### src/rtl/operand_latch_p2_pkg.sv
// Shared widths, instruction field positions and FSM encoding for the p2 operand stage.
package operand_latch_p2_pkg;

  localparam int DATA_W   = 16;
  localparam int ADDR_W   = 3;
  localparam int INSTR_W  = 16;
  localparam int RS_A_MSB = 13;
  localparam int RS_A_LSB = 11;
  localparam int RS_B_MSB = 10;
  localparam int RS_B_LSB = 8;
  localparam int CNT_W    = 4;

  typedef enum logic {
    RUN   = 1'b0,
    STALL = 1'b1
  } state_t;

endpackage

### src/rtl/operand_latch_p2_hazard_detect.sv
// Load-use hazard compare: a valid load in p3 writing a register that p2 reads.
module hazard_detect_p2 #(
  parameter int ADDR_W = 3
) (
  input  logic              valid_p2,
  input  logic              valid_p3,
  input  logic              mem_read_p3,
  input  logic [ADDR_W-1:0] write_addr_p3,
  input  logic [ADDR_W-1:0] read_addr_A,
  input  logic [ADDR_W-1:0] read_addr_B,
  output logic              hazard
);

  // Both source fields are compared even if the opcode only uses one.
  assign hazard = valid_p2 && valid_p3 && mem_read_p3 &&
                  ((write_addr_p3 == read_addr_A) || (write_addr_p3 == read_addr_B));

endmodule

### src/rtl/operand_latch_p2.sv
// p2 decode/operand stage: operand select, load-use stall and p3 pipeline register.
// Optional OPERAND_LATCH_STATS_EN adds saturating fwd_count/stall_count outputs.
module operand_latch_p2 #(
  parameter int DATA_W            = operand_latch_p2_pkg::DATA_W,
  parameter int ADDR_W            = operand_latch_p2_pkg::ADDR_W,
  parameter int LOAD_STALL_CYCLES = 1
) (
  input  logic              clock,
  input  logic              reset,
  input  logic [15:0]       instr_in,
  input  logic              valid_in,
  input  logic [DATA_W-1:0] rf_data_A,
  input  logic [DATA_W-1:0] rf_data_B,
  input  logic [DATA_W-1:0] fowarding_data_A,
  input  logic [DATA_W-1:0] fowarding_data_B,
  input  logic              to_foward_or_not_A,
  input  logic              to_foward_or_not_B,
  input  logic              mem_read_p3,
  input  logic [ADDR_W-1:0] write_addr_p3,
  input  logic              flush,
  output logic [ADDR_W-1:0] read_addr_A,
  output logic [ADDR_W-1:0] read_addr_B,
  output logic              stall_p1,
  output logic [15:0]       instr_p3,
  output logic [DATA_W-1:0] operand_A_p3,
  output logic [DATA_W-1:0] operand_B_p3,
  output logic              valid_p3
`ifdef OPERAND_LATCH_STATS_EN
  ,
  output logic [15:0]       fwd_count,
  output logic [15:0]       stall_count
`endif
);

  import operand_latch_p2_pkg::*;

  logic [15:0]       instr_p2;
  logic              valid_p2;
  state_t            state, state_next;
  logic [CNT_W-1:0]  cnt, cnt_next;
  logic              hazard;
  logic              advance;
  logic [DATA_W-1:0] op_a, op_b;

  assign read_addr_A = instr_p2[RS_A_MSB:RS_A_LSB];
  assign read_addr_B = instr_p2[RS_B_MSB:RS_B_LSB];

  assign op_a = to_foward_or_not_A ? fowarding_data_A : rf_data_A;
  assign op_b = to_foward_or_not_B ? fowarding_data_B : rf_data_B;

  hazard_detect_p2 #(.ADDR_W(ADDR_W)) u_hazard (
    .valid_p2      (valid_p2),
    .valid_p3      (valid_p3),
    .mem_read_p3   (mem_read_p3),
    .write_addr_p3 (write_addr_p3),
    .read_addr_A   (read_addr_A),
    .read_addr_B   (read_addr_B),
    .hazard        (hazard)
  );

  // Flush outranks any hazard or pending stall; the first hazard cycle is itself a bubble.
  always_comb begin
    state_next = state;
    cnt_next   = cnt;
    stall_p1   = 1'b0;
    advance    = 1'b0;
    if (reset) begin
      state_next = RUN;
      cnt_next   = '0;
    end else if (flush) begin
      state_next = RUN;
      cnt_next   = '0;
    end else begin
      case (state)
        RUN: begin
          if (hazard) begin
            stall_p1 = 1'b1;
            if (LOAD_STALL_CYCLES > 1) begin
              state_next = STALL;
              cnt_next   = CNT_W'(LOAD_STALL_CYCLES - 2);
            end
          end else begin
            advance = 1'b1;
          end
        end
        STALL: begin
          stall_p1 = 1'b1;
          if (cnt == '0) state_next = RUN;
          else           cnt_next   = cnt - CNT_W'(1);
        end
        default: state_next = RUN;
      endcase
    end
  end

  always_ff @(posedge clock) begin
    if (reset) begin
      state        <= RUN;
      cnt          <= '0;
      instr_p2     <= '0;
      valid_p2     <= 1'b0;
      instr_p3     <= '0;
      operand_A_p3 <= '0;
      operand_B_p3 <= '0;
      valid_p3     <= 1'b0;
    end else begin
      state <= state_next;
      cnt   <= cnt_next;
      if (advance || flush) begin
        instr_p2     <= instr_in;
        instr_p3     <= instr_p2;
        operand_A_p3 <= op_a;
        operand_B_p3 <= op_b;
      end
      valid_p2 <= flush ? 1'b0 : (advance ? valid_in : valid_p2);
      valid_p3 <= advance ? valid_p2 : 1'b0;
    end
  end

`ifdef OPERAND_LATCH_STATS_EN
  logic [1:0]  fwd_inc;
  logic [16:0] fwd_sum;

  assign fwd_inc = (advance && valid_p2) ?
                   ({1'b0, to_foward_or_not_A} + {1'b0, to_foward_or_not_B}) : 2'd0;
  assign fwd_sum = {1'b0, fwd_count} + {15'd0, fwd_inc};

  // Both counters saturate at all-ones rather than wrapping.
  always_ff @(posedge clock) begin
    if (reset) begin
      fwd_count   <= '0;
      stall_count <= '0;
    end else begin
      fwd_count <= fwd_sum[16] ? 16'hFFFF : fwd_sum[15:0];
      if (stall_p1 && (stall_count != 16'hFFFF)) stall_count <= stall_count + 16'd1;
    end
  end
`endif

endmodule

### config.mk
export PLATFORM = ihp-sg13g2
export DESIGN_NAME = operand_latch_p2
export DESIGN_NICKNAME = d
export VERILOG_FILES = /design/src/rtl/operand_latch_p2_pkg.sv /design/src/rtl/operand_latch_p2_hazard_detect.sv /design/src/rtl/operand_latch_p2.sv
export SDC_FILE = /design/constraint.sdc
export NUM_CORES = 1
export LEC_CHECK = 0
export BUFFER_PORTS_ARGS = -buffer_cell sg13g2_buf_1
export CORE_AREA = 18 18 155 158
export CTS_CLUSTER_SIZE = 6
export DETAILED_ROUTE_END_ITERATION = 12
export DIE_AREA = 0 0 173 176
export MAX_ROUTING_LAYER = Metal4
export PLACE_DENSITY = 0.81
export SETUP_SLACK_MARGIN = 0.1
export SLEW_MARGIN = 20
export SYNTH_ARGS = -nofsm -noshare
export SYNTH_HDL_FRONTEND = slang
export SYNTH_SLANG_ARGS = --single-unit
### constraint.sdc
create_clock -name clock -period 1.28 [get_ports clock]
set_input_delay 0.256 -clock clock [delete_from_list [all_inputs] [get_ports clock]]
set_output_delay 0.256 -clock clock [all_outputs]
set_load 0.02 [all_outputs]
Yosys cells after proc, flatten, opt, wreduce, memory -nomap -nowiden
Cells that the tools add are included.

word-level totals
  register bits = 71
  memories kept = 0
  input bits = 90
  output and inout bits = 56
  memory bits (read-only) = 0
  bits in latches = 0
  bits in writable memories = 0
  logic and storage cells = 35

cells by class
  reduce and logical (&&, ||, !) cells = 10
  bitwise gates (word level) = 3
  div/mod/pow operators = 0
  equality and inequality tests = 2
  multiply operators = 0
  $add $sub $neg = 1
  $lt $le $gt $ge = 0
  shifts and indexed selects = 0
  mux-type cells = 11

operator list
  cell                   number
  $mux W16               2
  $mux W1                8
  $eq A3 B3 Y1           2
  $logic_not A4 Y1       1
  $reduce_or A2 Y1       2
  $sub A4 B1 Y4 const B  1
  $logic_and A1 B1 Y1    3
  $not A1 Y1             3
  $reduce_or A3 Y1       1
  $logic_or A1 B1 Y1     2
  $pmux W1 S2            1
  $reduce_and A2 Y1      1

Longest topological paths before layout
Gate-level depths: netlist of the first run.

  word-level depth = 9
  mapped depth = 7
  mapped depth without buffers = 4

Modules after synthesis
From an unflattened synthesis of the first run, not the netlist that was laid out.

unflattened totals
  cells, all modules = 366
  area, all modules = 6618.3 um2

modules (own cells, without submodules)
  module            seq. area each (um2)  instances  cells each  area an instance (um2)
  operand_latch_p2  3478.2                1          356         6494.9
  hazard_detect_p2  0.0                   1          10          123.4

Worst setup path after synthesis of the first run
Ideal clock, no wire load.

  path kind = input to output
  start = in reset
  end = out stall_p1
  data arrival time = 842 ps
  cell stages on the path = 5
  buffers on the path = 3
  data required time = 1024 ps
  slack = 182 ps
  cell sequence = buf_8 buf_2 buf_2 or2_1 nor2_1

between the ends
  longest elaborated chain between the ends = 1

ends and longest elaborated chain
  what         line                    source
  from (decl)  operand_latch_p2.sv:9   input logic reset,
  $mux W1      operand_latch_p2.sv:67  if (reset) begin
  to (decl)    operand_latch_p2.sv:23  output logic stall_p1,

No other way between the ends.

Worst setup path after layout of the first run
  start = reg instr_p2[10]
  end = out stall_p1

between the ends
  longest elaborated chain between the ends = 7

ends and longest elaborated chain
  what                    line                                  source
  from (decl)             operand_latch_p2.sv:37                logic [15:0] instr_p2;
  from (signal assigned)  operand_latch_p2.sv:110               instr_p2 <= instr_in;
  $eq A3 B3 Y1            operand_latch_p2_hazard_detect.sv:16  ((write_addr_p3 == read_addr_A) || (write_addr_p3 == read_addr_B));
  $logic_or A1 B1 Y1      operand_latch_p2_hazard_detect.sv:16
  $logic_and A1 B1 Y1     operand_latch_p2_hazard_detect.sv:15  assign hazard = valid_p2 && valid_p3 && mem_read_p3 &&
  $mux W1                 operand_latch_p2.sv:76                if (hazard) begin
  $pmux W1 S2             operand_latch_p2.sv:74                case (state)
  $mux W1                 operand_latch_p2.sv:70                end else if (flush) begin
  $mux W1                 operand_latch_p2.sv:67

No other way between the ends.

==> results of run 1 <==
## worst max-delay path, delay by kind of cell (launching register included)
family        cells  cell delay (ns)
xor+xnor          1             0.12
buf+inv           1             0.10
flops             1             0.23
simple gates      3             0.31
## path summary, 6_finish.rpt
check | start | to | cells after the start
worst max-delay path | instr_p2[10] | stall_p1 | 5
worst min-delay path | valid_in | valid_p2 | 3
worst max register to register | instr_p2[13] | operand_A_p3[6] | 11
worst min register to register | cnt[3] | cnt[3] | 2
## through the flow
| step | util [%] | instance area [um2] | worst slack (ns) |
|---|---|---|---|
| floorplan | - | 10790 | 0.1821 |
| global placement | 64.41 | 11950 | -0.002344 |
| detailed placement | 64.41 | 11950 | -0.01809 |
| CTS | 69.76 | 12940 | -0.09589 |
| global route | 70.33 | 13050 | -0.1305 |
| finish | 70.33 | 13050 | -0.05479 |
## where the power goes
part,switching (mW),total [mW],internal [mW]
combinational,0.448,0.785,0.337
clock,0.647,1.61,0.962
sequential,0.0799,3.26,3.18
## cell families (layout without fill, tap and decap cells)
| kind of cell | count (synthesis) | after routing | share of synthesized area [%] |
|---|---|---|---|
| AND/OR/NAND/NOR | 377 | 377 | 34.84 |
| buffers and inverters | 171 | 415 | 16.70 |
| AO/OA/AOI/OAI | 86 | 86 | 7.883 |
| flip-flops | 71 | 71 | 33.84 |
| multiplexers | 33 | 33 | 5.825 |
| XOR/XNOR | 6 | 6 | 0.8472 |
| other | 1 | 71 | 0.07060 |
## final cells by class
type / count / area [um2]
clock buffers: 17 / 391.9
clock inverters: 9 / 48.99
fillers: 924 / 5503
inverters: 81 / 440.9
multi-input cells: 502 / 5086
flip-flops and latches: 71 / 3485
tie cells: 71 / 515.3
repair buffers: 308 / 3079
## cells in the mapped netlist (3+ instances only)
library cell  number
nand3_1           96
nor3_1            83
inv_1             81
nand4_1           81
dfrbpq_1          71
o21ai_1           66
buf_1             41
nor2b_1           35
mux2_1            33
nand2_1           33
and2_1            21
buf_4             18
a22oi_1           17
nand3b_1          16
buf_2             13
buf_8             10
buf_16             8
xnor2_1            6
nor2_1             4
a21oi_1            3
## per-layer routing
| metal | track usage (%) | wire length (um) | share of wire [%] | vias to the layer above |
|---|---|---|---|---|
| Metal4 | 0.1049 | 1216 | 4.9 | 0 |
| Metal5 | - | 0 | 0 | - |
| Metal1 | - | - | - | 3213 |
| Metal2 | 27.84 | 12370 | 50 | 2738 |
| Metal3 | 17.04 | 10980 | 45 | 257 |
## registers in the layout (all words and copies together), names as in the netlist
name / flops
valid_p3: 1
valid_p2: 1
instr_p3: 16
cnt: 4
operand_A_p3: 16
instr_p2: 16
state: 1
operand_B_p3: 16
## repair_timing
| action | 4_1_cts | 5_1_grt |
|---|---|---|
| setup buffers | 14 | 1 |
| resized for setup | 44 | 8 |
| pin swaps | 3 | 2 |
| endpoints found under the setup margin | 20 | 65 |
==> impl_metrics.csv, run 1 <==
group,metric,value,unit
yosys,synth_cells,745,
setup_path,path_class,"register to output port",
setup_path,setup.worst_path.start_class,"register",
setup_path,cp.arrival,1.08,ns
setup_path,path_max_fanout,5,
power,p_total,5.650,mW
placed_design,dp.cells,1018,
floorplan,num_tap_cells,0,
sta,slew-limit-headroom,84.59,%
floorplan,die_area,30450,um2
floorplan,coreArea,18550,um2
yosys,synth-main-ff-cell,"dfrbpq_1",
clocking,cts_root_buf,"buf_4",
power,ir_drop,0.006680,V
sta,hold_viol_final,0,
grt,grt-ovfl-total,0,
yosys,yosysWarnings,1,
final_layout,layout-drive-gt1-share,8.687,%
grt,grt_max_degree,17,
yosys,ys_seq_elements,71,
grt,antenna_found_initial,0,
setup_path,r2r_slack,-0.04,ns
yosys,synth_cell_types,27,
sta,fin_crit,1.335,ns
yosys,avgSynthCellArea,13.80,um2
clocking,tritoncts,"built",
placed_design,gp_congestion,0.7295,
floorplan,ios,146,
sta,rsz0062_at_grt,"true",
drt,routedWlPerCell,23.20,um
drt,drc,0,
drt,drt.antenna.violating_nets,0,
floorplan,num_rows,36,
clocking,cts_hold_buf,0,
sta,fin_tns_setup,-0.1090,ns
setup_path,slowest_delay,0.23,ns
worst_hold_path,min_path_type,"input port to register",
power,leakage,424.1,nW
final_layout,finalNetCount,1142,
final_layout,layout.cells.most_common,"buf_1",
setup_path,end_kind,"output port",
drt,vias,6208,
placed_design,dp_hpwl,19.26,mm
yosys,synth_area,10280,um2
drt,routed_wl,24.57,mm
placed_design,portBuffers,145,
sta,setup_viol,4,
power,power_density,433.0,nW/um2
yosys,seq_area_frac_synth,33.84,%
floorplan,dieWidth,173,um
grt,grt_pass1_vias,6274,
sta,skew,0.003690,ns
yosys,netlist.area_leader.share,33.84,%
grt,grt_use_total,15.20,%
yosys,synthTopCellsByArea,"dfrbpq_1 (34%), nand4_1 (8.6%), nand3_1 (8.5%)",
sta,final.period_utilization,104.3,%
sta,tightest_slew,0.3864,ns
sta,holdWs,0.1787,ns
sta,drv_slew,0,
yosys,synth_top_area_cell,"dfrbpq_1",
clocking,numCtsBuffers,17,
clocking,clockBufferDepth,2,
final_layout,mostFrequentLayoutCells,"buf_1 (243), nand3_1 (96), inv_1 (90)",
floorplan,die_h,176,um
sta,drv_fanout,1,
sta,fin_ws,-0.05479,ns
clocking,cts_sinks,71,
clocking,clock_latency,0.33,ns
status,violations,"fanout limit, setup timing",
drt,firstDrtPassIters,4,
grt,grt_pass1_wl,39.30,mm
final_layout,area_growth,26.92,%
floorplan,initial_core_util,55.42,%
drt,viasPerCell,5.862,
setup_path,cp_slowest_cell,"dfrbpq_2",
sta,max_freq,749.2,MHz
run,cap_viol_max_count,0,
drt,first_iter_violations,396,
final_layout,antenna_cells,0,
setup_path,cp_data_required_time,1.02,ns
final_layout,fin_cells,1059,
status,status,"finished, violations left",
clocking,cts.reportedPaths.clkPinSlew,0.04,ns
clocking,cts-htree-levels,4,
setup_path,path_cells,"xnor2_1 > and4_2 > nor3_2 > nor2_2 > buf_2",
(Power assumes the default switching activity.)
==> run 2, diff against run 1 <==
ABC_AREA = 1   (was not set)
CORE_AREA = 18 18 138 141   (was 18 18 155 158)
DIE_AREA = 0 0 156 159   (was 0 0 173 176)
PLACE_DENSITY = 0.82   (was 0.81)
RECOVER_POWER = 100   (was not set)
SLEW_MARGIN = 10   (was 20)
==> run 2 against run 1 <==
Compared with the run above:
- the run still ends with fanout limit, setup timing unresolved
- final cell count decreased by 24%
- critical endpoint unchanged
- routed wire length decreased by 35%
- largest cell class is now flip-flops and latches
- hold slack got worse by 0.057 ns
- first-iteration DRC count decreased by 51%
- core utilization increased by 0.64 points
- synthesized area decreased by 27%
==> impl_metrics.csv, run 2 <==
group,metric,value,unit
floorplan,dieWidth,156,um
yosys,synth_top_area_cell,"dfrbpq_1",
yosys,synth_common_cells,"nor2b_1 (116), inv_1 (107), nand2_1 (74), dfrbpq_1 (71), a21oi_1 (35)",
setup_path,cp.arrival,1.11,ns
setup_path,cp_data_required_time,1.02,ns
worst_hold_path,worstHoldStart,"valid_in",
floorplan,ios,146,
final_layout,area_growth,37.26,%
drt,vias,3691,
yosys,synth_cells,535,
drt,viasPerCell,4.585,
setup_path,reg2regPathDepth,12,
floorplan,initial_core_util,51.71,%
drt,first_iter_violations,193,
floorplan,coreArea,14460,um2
placed_design,gp_congestion,0.7129,
final_layout,mostFrequentLayoutCells,"buf_1 (176), inv_1 (115), nand2_1 (72)",
yosys,yosysWarnings,1,
sta,fin_crit,1.361,ns
yosys,synthTopCellsByArea,"dfrbpq_1 (47%), nor2b_1 (14%), inv_1 (7.8%)",
sta,slew-limit-headroom,91.69,%
final_layout,finalNetCount,888,
floorplan,die_h,159,um
sta,fin_tns_setup,-0.1279,ns
yosys,netlist.area_leader.share,46.53,%
sta,drv_slew,0,
power,p_total,5.452,mW
status,violations,"fanout limit, setup timing",
clocking,numCtsBuffers,17,
setup_path,slowest_delay,0.20,ns
clocking,cts_hold_buf,0,
status,status,"finished, violations left",
sta,skew,0.004480,ns
final_layout,antenna_cells,0,
grt,grt-ovfl-total,0,
clocking,clockBufferDepth,2,
run,cap_viol_max_count,0,
placed_design,dp.cells,764,
setup_path,cpLargestDelayFamily,"simple AND/OR/NAND/NOR gates",
yosys,yosysMostFrequentCell,"nor2b_1",
drt,firstDrtPassIters,4,
sta,max_freq,734.5,MHz
worst_hold_path,hold_end,"valid_p2",
final_layout,layout.cells.most_common,"buf_1",
drt,drc,0,
final_layout,fin_cells,805,
grt,grt_use_total,12.14,%
sta,rsz0062_at_grt,"true",
yosys,synth-main-ff-cell,"dfrbpq_1",
setup_path,path_max_fanout,3,
placed_design,dp_hpwl,12.76,mm
clocking,cts.reportedPaths.clkPinSlew,0.03,ns
yosys,synth_cell_types,22,
clocking,cts-htree-levels,4,
drt,routed_wl,15.89,mm
grt,grt_pass1_wl,24.97,mm
yosys,avgSynthCellArea,13.97,um2
final_layout,layout-drive-gt1-share,18.63,%
setup_path,r2r_end,"operand_A_p3[9]",
floorplan,num_tap_cells,0,
floorplan,die_area,24800,um2
floorplan,num_rows,32,
sta,tightest_slew,0.2084,ns
grt,grt_max_degree,17,
yosys,seq_area_frac_synth,46.53,%
setup_path,cp_slowest_cell,"dfrbpq_1",
clocking,cts_root_buf,"buf_4",
sta,final.period_utilization,106.4,%
placed_design,portBuffers,145,
grt,antenna_found_initial,0,
drt,drt.antenna.violating_nets,0,
sta,setup_viol,14,
setup_path,cpMostUsedCell,"nand2_2",
setup_path,setup.worst_path.start_class,"register",
setup_path,path_class,"register to output port",
setup_path,r2r_slack,-0.01,ns
power,leakage,337.9,nW
yosys,ys_seq_elements,71,
clocking,tritoncts,"built",
worst_hold_path,min_path_type,"input port to register",
drt,routedWlPerCell,19.74,um
setup_path,crit_buf_inv,2,
worst_hold_path,hold_depth,3,
power,ir_drop,0.007641,V
setup_path,end_kind,"output port",
clocking,clock_latency,0.33,ns
grt,grt_pass1_vias,3866,
sta,drv_fanout,1,
sta,hold_viol_final,0,
yosys,synth_area,7475,um2
clocking,cts_sinks,71,
setup_path,path_cells,"xnor2_1 > nand3_1 > nand2_2 > nand2_2 > nand2_2 > nand2_2 > inv_2 > buf_8",
final_layout,fin_util,70.97,%
power,power_density,531.4,nW/um2
setup_path,r2r_start,"instr_p2[13]",
sta,fin_ws,-0.08141,ns
-- run 2: changes by cell type in the layout (fill, tap and decap cells not counted), sizes merged, moves of 21 or more --
cell,delta
nand3,-92
and2,-21
nor2b,+93
o21ai,-32
nor3,-83
inv,+26
nand2,+72
a21oi,+32
mux2,-33
buf,-99
nand4,-80
-- run 2: cell families after synthesis --
kind of cell	synth area share, %
AOI/OAI and AO/OA	8.374
xor gates and xnor gates	1.165
buffers and inverters	14.39
DFF	46.53
other	0.09709
and+or+nand+nor	29.44
-- run 2: worst reg2reg max path, stage by stage (launching register included) --
cell	delay (ns)
dfrbpq_1	0.20
xnor2_1	0.10
nand3_1	0.11
nand2_2	0.06
nand2_2	0.07
buf_1	0.08
buf_2	0.08
nand3_1	0.05
nand2_2	0.12
buf_8	0.14
buf_16	0.09
nor2b_1	0.06
nor2b_1	0.04
-- run 2: timing repair --
item                       4_1_cts  5_1_grt
pin swaps                        4        3
setup buffers                   10        5
cloned                           0        0
setup endpoints to repair       58       65
resized for setup               42       49
-- run 2: power by group --
part / internal, mW / total, mW / switching (mW)
combinational: 0.363 / 0.709 / 0.345
sequential: 3.13 / 3.17 / 0.0355
clock: 0.961 / 1.57 / 0.612
total: 4.46 / 5.45 / 0.993
-- run 2: stage by stage --
stage / hold WS [ns] / setup slack [ns] / area (um2)
final: 0.1219 / -0.08141 / 10260
after global routing: 0.1046 / -0.1591 / 10260
after CTS: 0.1156 / -0.05203 / 9865
after detailed placement: 0.2961 / -0.06128 / 9137
after global placement: 0.2843 / 0.02461 / 9137
after floorplan: 0.2652 / 0.1940 / 7983
-- run 2: worst max path at each step --
| stage | startpoint | end | slack, ns | depth (start not counted) |
|---|---|---|---|---|
| 4_1_cts | instr_p2[11] | stall_p1 | -0.05 | 8 |
| 2_1_floorplan | write_addr_p3[2] | stall_p1 | 0.19 | 8 |
| 3_3_place_gp | write_addr_p3[2] | instr_p2[7] | 0.02 | 11 |
| 3_5_place_dp | write_addr_p3[0] | instr_p2[15] | -0.06 | 11 |
| 5_1_grt | instr_p2[11] | stall_p1 | -0.16 | 8 |
| 6_report | instr_p2[13] | stall_p1 | -0.08 | 8 |
-- run 2: area by class of cell --
| cell class | count | area (um2) |
|---|---|---|
| fillers | 701 | 4197 |
| flip-flops and latches | 71 | 3487 |
| multi-input cells | 321 | 3095 |
| repair buffers | 209 | 2137 |
| inverters | 107 | 584.2 |
| tie cells | 71 | 515.3 |
| clock buffers | 17 | 391.9 |
| clock inverters | 9 | 48.99 |
-- run 2: metal layers --
layer   GRT usage, %  vias to the layer above  routed length (um)
Metal5             -                        -                   0
Metal4        0.1259                        0                 227
Metal3         11.71                       52                5799
Metal2         24.69                     1546                9860
Metal1             -                     2093                   -
==> run 3, diff against run 2 <==
ABC_AREA = not set   (was 1)
CORE_AREA = 18 18 155 158   (was 18 18 138 141)
DIE_AREA = 0 0 173 176   (was 0 0 156 159)
PLACE_DENSITY = 0.81   (was 0.82)
==> run 3 against run 2 <==
Compared with the run above:
- worst setup slack gained 0.027 ns
- core utilization shrank 0.68 points
- the run still ends with fanout limit, setup timing unresolved
- first-iteration DRC count grew 110%
- critical path depth shrank 3
- power grew 3.6%
- combinational power grew 11%
- die area grew 23%
- largest cell class is now multi-input combinational cells
- sequential share of layout area shrank 7.3 points
- clock skew shrank 0.00079 ns
- via count grew 68%
==> impl_metrics.csv, run 3 (synthesis results as in run 1) <==
group,metric,value,unit
floorplan,initial_core_util,55.42,%
power,leakage,424.3,nW
grt,busiest_layer,"Metal2",
placed_design,portBuffers,145,
final_layout,antenna_cells,0,
final_layout,layout.cells.most_common,"buf_1",
floorplan,num_rows,36,
final_layout,fin_util,70.30,%
final_layout,mostFrequentLayoutCells,"buf_1 (244), nand3_1 (96), inv_1 (90)",
setup_path,r2r_slack,-0.04,ns
clocking,cts_root_buf,"buf_4",
setup_path,startpoint,"instr_p2[10]",
grt,grt.metal3_usage,17.04,%
sta,fin_crit,1.334,ns
sta,skew,0.003689,ns
worst_hold_path,hold_depth,3,
setup_path,slowest_delay,0.23,ns
sta,setup_viol,4,
placed_design,dp_hpwl,19.26,mm
floorplan,dieWidth,173,um
grt,grt_max_degree,17,
grt,grt_pass1_wl,39.30,mm
power,clkPwrFrac,28.5,%
setup_path,cp_slowest_cell,"dfrbpq_2",
setup_path,r2r_start,"instr_p2[13]",
grt,grt_use_metal2,27.84,%
clocking,clockBufferDepth,2,
drt,first_iter_violations,396,
clocking,tritoncts,"built",
setup_path,setup.worst_path.start_class,"register",
sta,fin_ws,-0.05433,ns
power,ir_drop,0.01054,V
sta,tightest_slew,0.3865,ns
final_layout,finalNetCount,1142,
sta,max_freq,749.4,MHz
power,netSwitchingFraction,20.79,%
floorplan,die_area,30450,um2
power,seqPwrFrac,57.6,%
final_layout,area_growth,26.84,%
status,violations,"fanout limit, setup timing",
setup_path,path_cells,"xnor2_1 > and4_2 > nor3_2 > nor2_2 > buf_2",
drt,routed_wl,24.56,mm
setup_path,crit_buf_inv,1,
grt,grt_use_total,15.20,%
floorplan,die_h,176,um
sta,holdWs,0.1793,ns
sta,hold_viol_final,0,
sta,drv_fanout,1,
drt,vias,6192,
setup_path,reg2regPathDepth,11,
floorplan,ios,146,
power,pwr-share-comb,13.9,%
sta,rsz0062_at_grt,"true",
drt,firstDrtPassIters,4,
setup_path,r2r_end,"operand_A_p3[6]",
setup_path,crit_cells,5,
drt,routedWlPerCell,23.19,um
sta,slew-limit-headroom,84.59,%
setup_path,path_class,"register to output port",
setup_path,path_max_fanout,5,
placed_design,gp_congestion,0.7295,
final_layout,layout-drive-gt1-share,8.593,%
clocking,cts-htree-levels,4,
clocking,cts_hold_buf,0,
grt,grt_pass1_vias,6274,
setup_path,cpLargestDelayFamily,"simple AND/OR/NAND/NOR gates",
power,p_total,5.648,mW
setup_path,cp.arrival,1.08,ns
drt,drc,0,
clocking,clock_latency,0.33,ns
setup_path,crit_end,"stall_p1",
clocking,cts_sinks,71,
status,status,"finished, violations left",
grt,grt-ovfl-total,0,
setup_path,end_kind,"output port",
power,p_int,4.474,mW
worst_hold_path,min_path_type,"input port to register",
setup_path,cp_data_required_time,1.02,ns
run,cap_viol_max_count,0,
sta,final.period_utilization,104.2,%
power,power_density,433.2,nW/um2
power,p_switching,1.174,mW
clocking,numCtsBuffers,17,
floorplan,coreArea,18550,um2
floorplan,num_tap_cells,0,
drt,viasPerCell,5.847,
grt,globalRoutemetal4Util,0.1049,%
clocking,cts.reportedPaths.clkPinSlew,0.04,ns
grt,antenna_found_initial,0,
sta,drv_slew,0,
drt,drt.antenna.violating_nets,0,
## run 3: per-layer routing
layer | routed length (um) | share of wire [%]
Metal4 | 1178 | 4.8
Metal3 | 10980 | 45
Metal2 | 12400 | 50
Metal5 | 0 | 0
## run 3: metrics by stage
stage	setup TNS (ns)	worst slack, ns	cell area (um2)	cells
after floorplan	0	0.1821	10790	815
after global placement	-0.008458	-0.002344	11950	1018
after detailed placement	-0.07950	-0.01809	11950	1018
after CTS	-0.09589	-0.09589	12940	1058
after global routing	-4.392	-0.1305	13040	1059
final	-0.1066	-0.05433	13040	1059
## run 3: how the worst min path moves through the flow
stage	start	endpoint	slack [ns]
floorplan	cnt[0]	state	0.27
global placement	cnt[0]	state	0.29
detailed placement	cnt[3]	cnt[3]	0.30
CTS	valid_in	valid_p2	0.16
global route	valid_in	valid_p2	0.15
finish	valid_in	valid_p2	0.18
## run 3: repair_timing
action                     4_1_cts  5_1_grt
setup buffers                   14        1
resized for setup               44        8
setup endpoints to repair       20       65
pin swaps                        3        2
## run 3: final cells by class
type                    count  area (um2)
inverters                  81       440.9
repair buffers            308        3072
multi-input cells         502        5086
tie cells                  71       515.3
clock buffers              17       391.9
fillers                   925        5510
clock inverters             9       48.99
flip-flops and latches     71        3485
## run 3: power groups by stage
stage	Sequential [mW]	Combinational [mW]	Clock, mW
6_report	3.26	0.784	1.61
5_1_grt	3.27	0.869	1.73
4_1_cts	3.25	0.779	1.64
3_5_place_dp	3.28	0.762	0
3_3_place_gp	3.28	0.745	0
2_1_floorplan	3.33	0.435	0
## run 3: worst reg2reg max path: stages, from the launching register on
cell and delay (ns):
dfrbpq_2 0.19, xnor2_1 0.10, buf_1 0.09, buf_1 0.06
buf_1 0.06, buf_1 0.06, nand4_1 0.12, buf_4 0.14
buf_16 0.10, buf_16 0.08, nand4_1 0.04, nand4_1 0.13
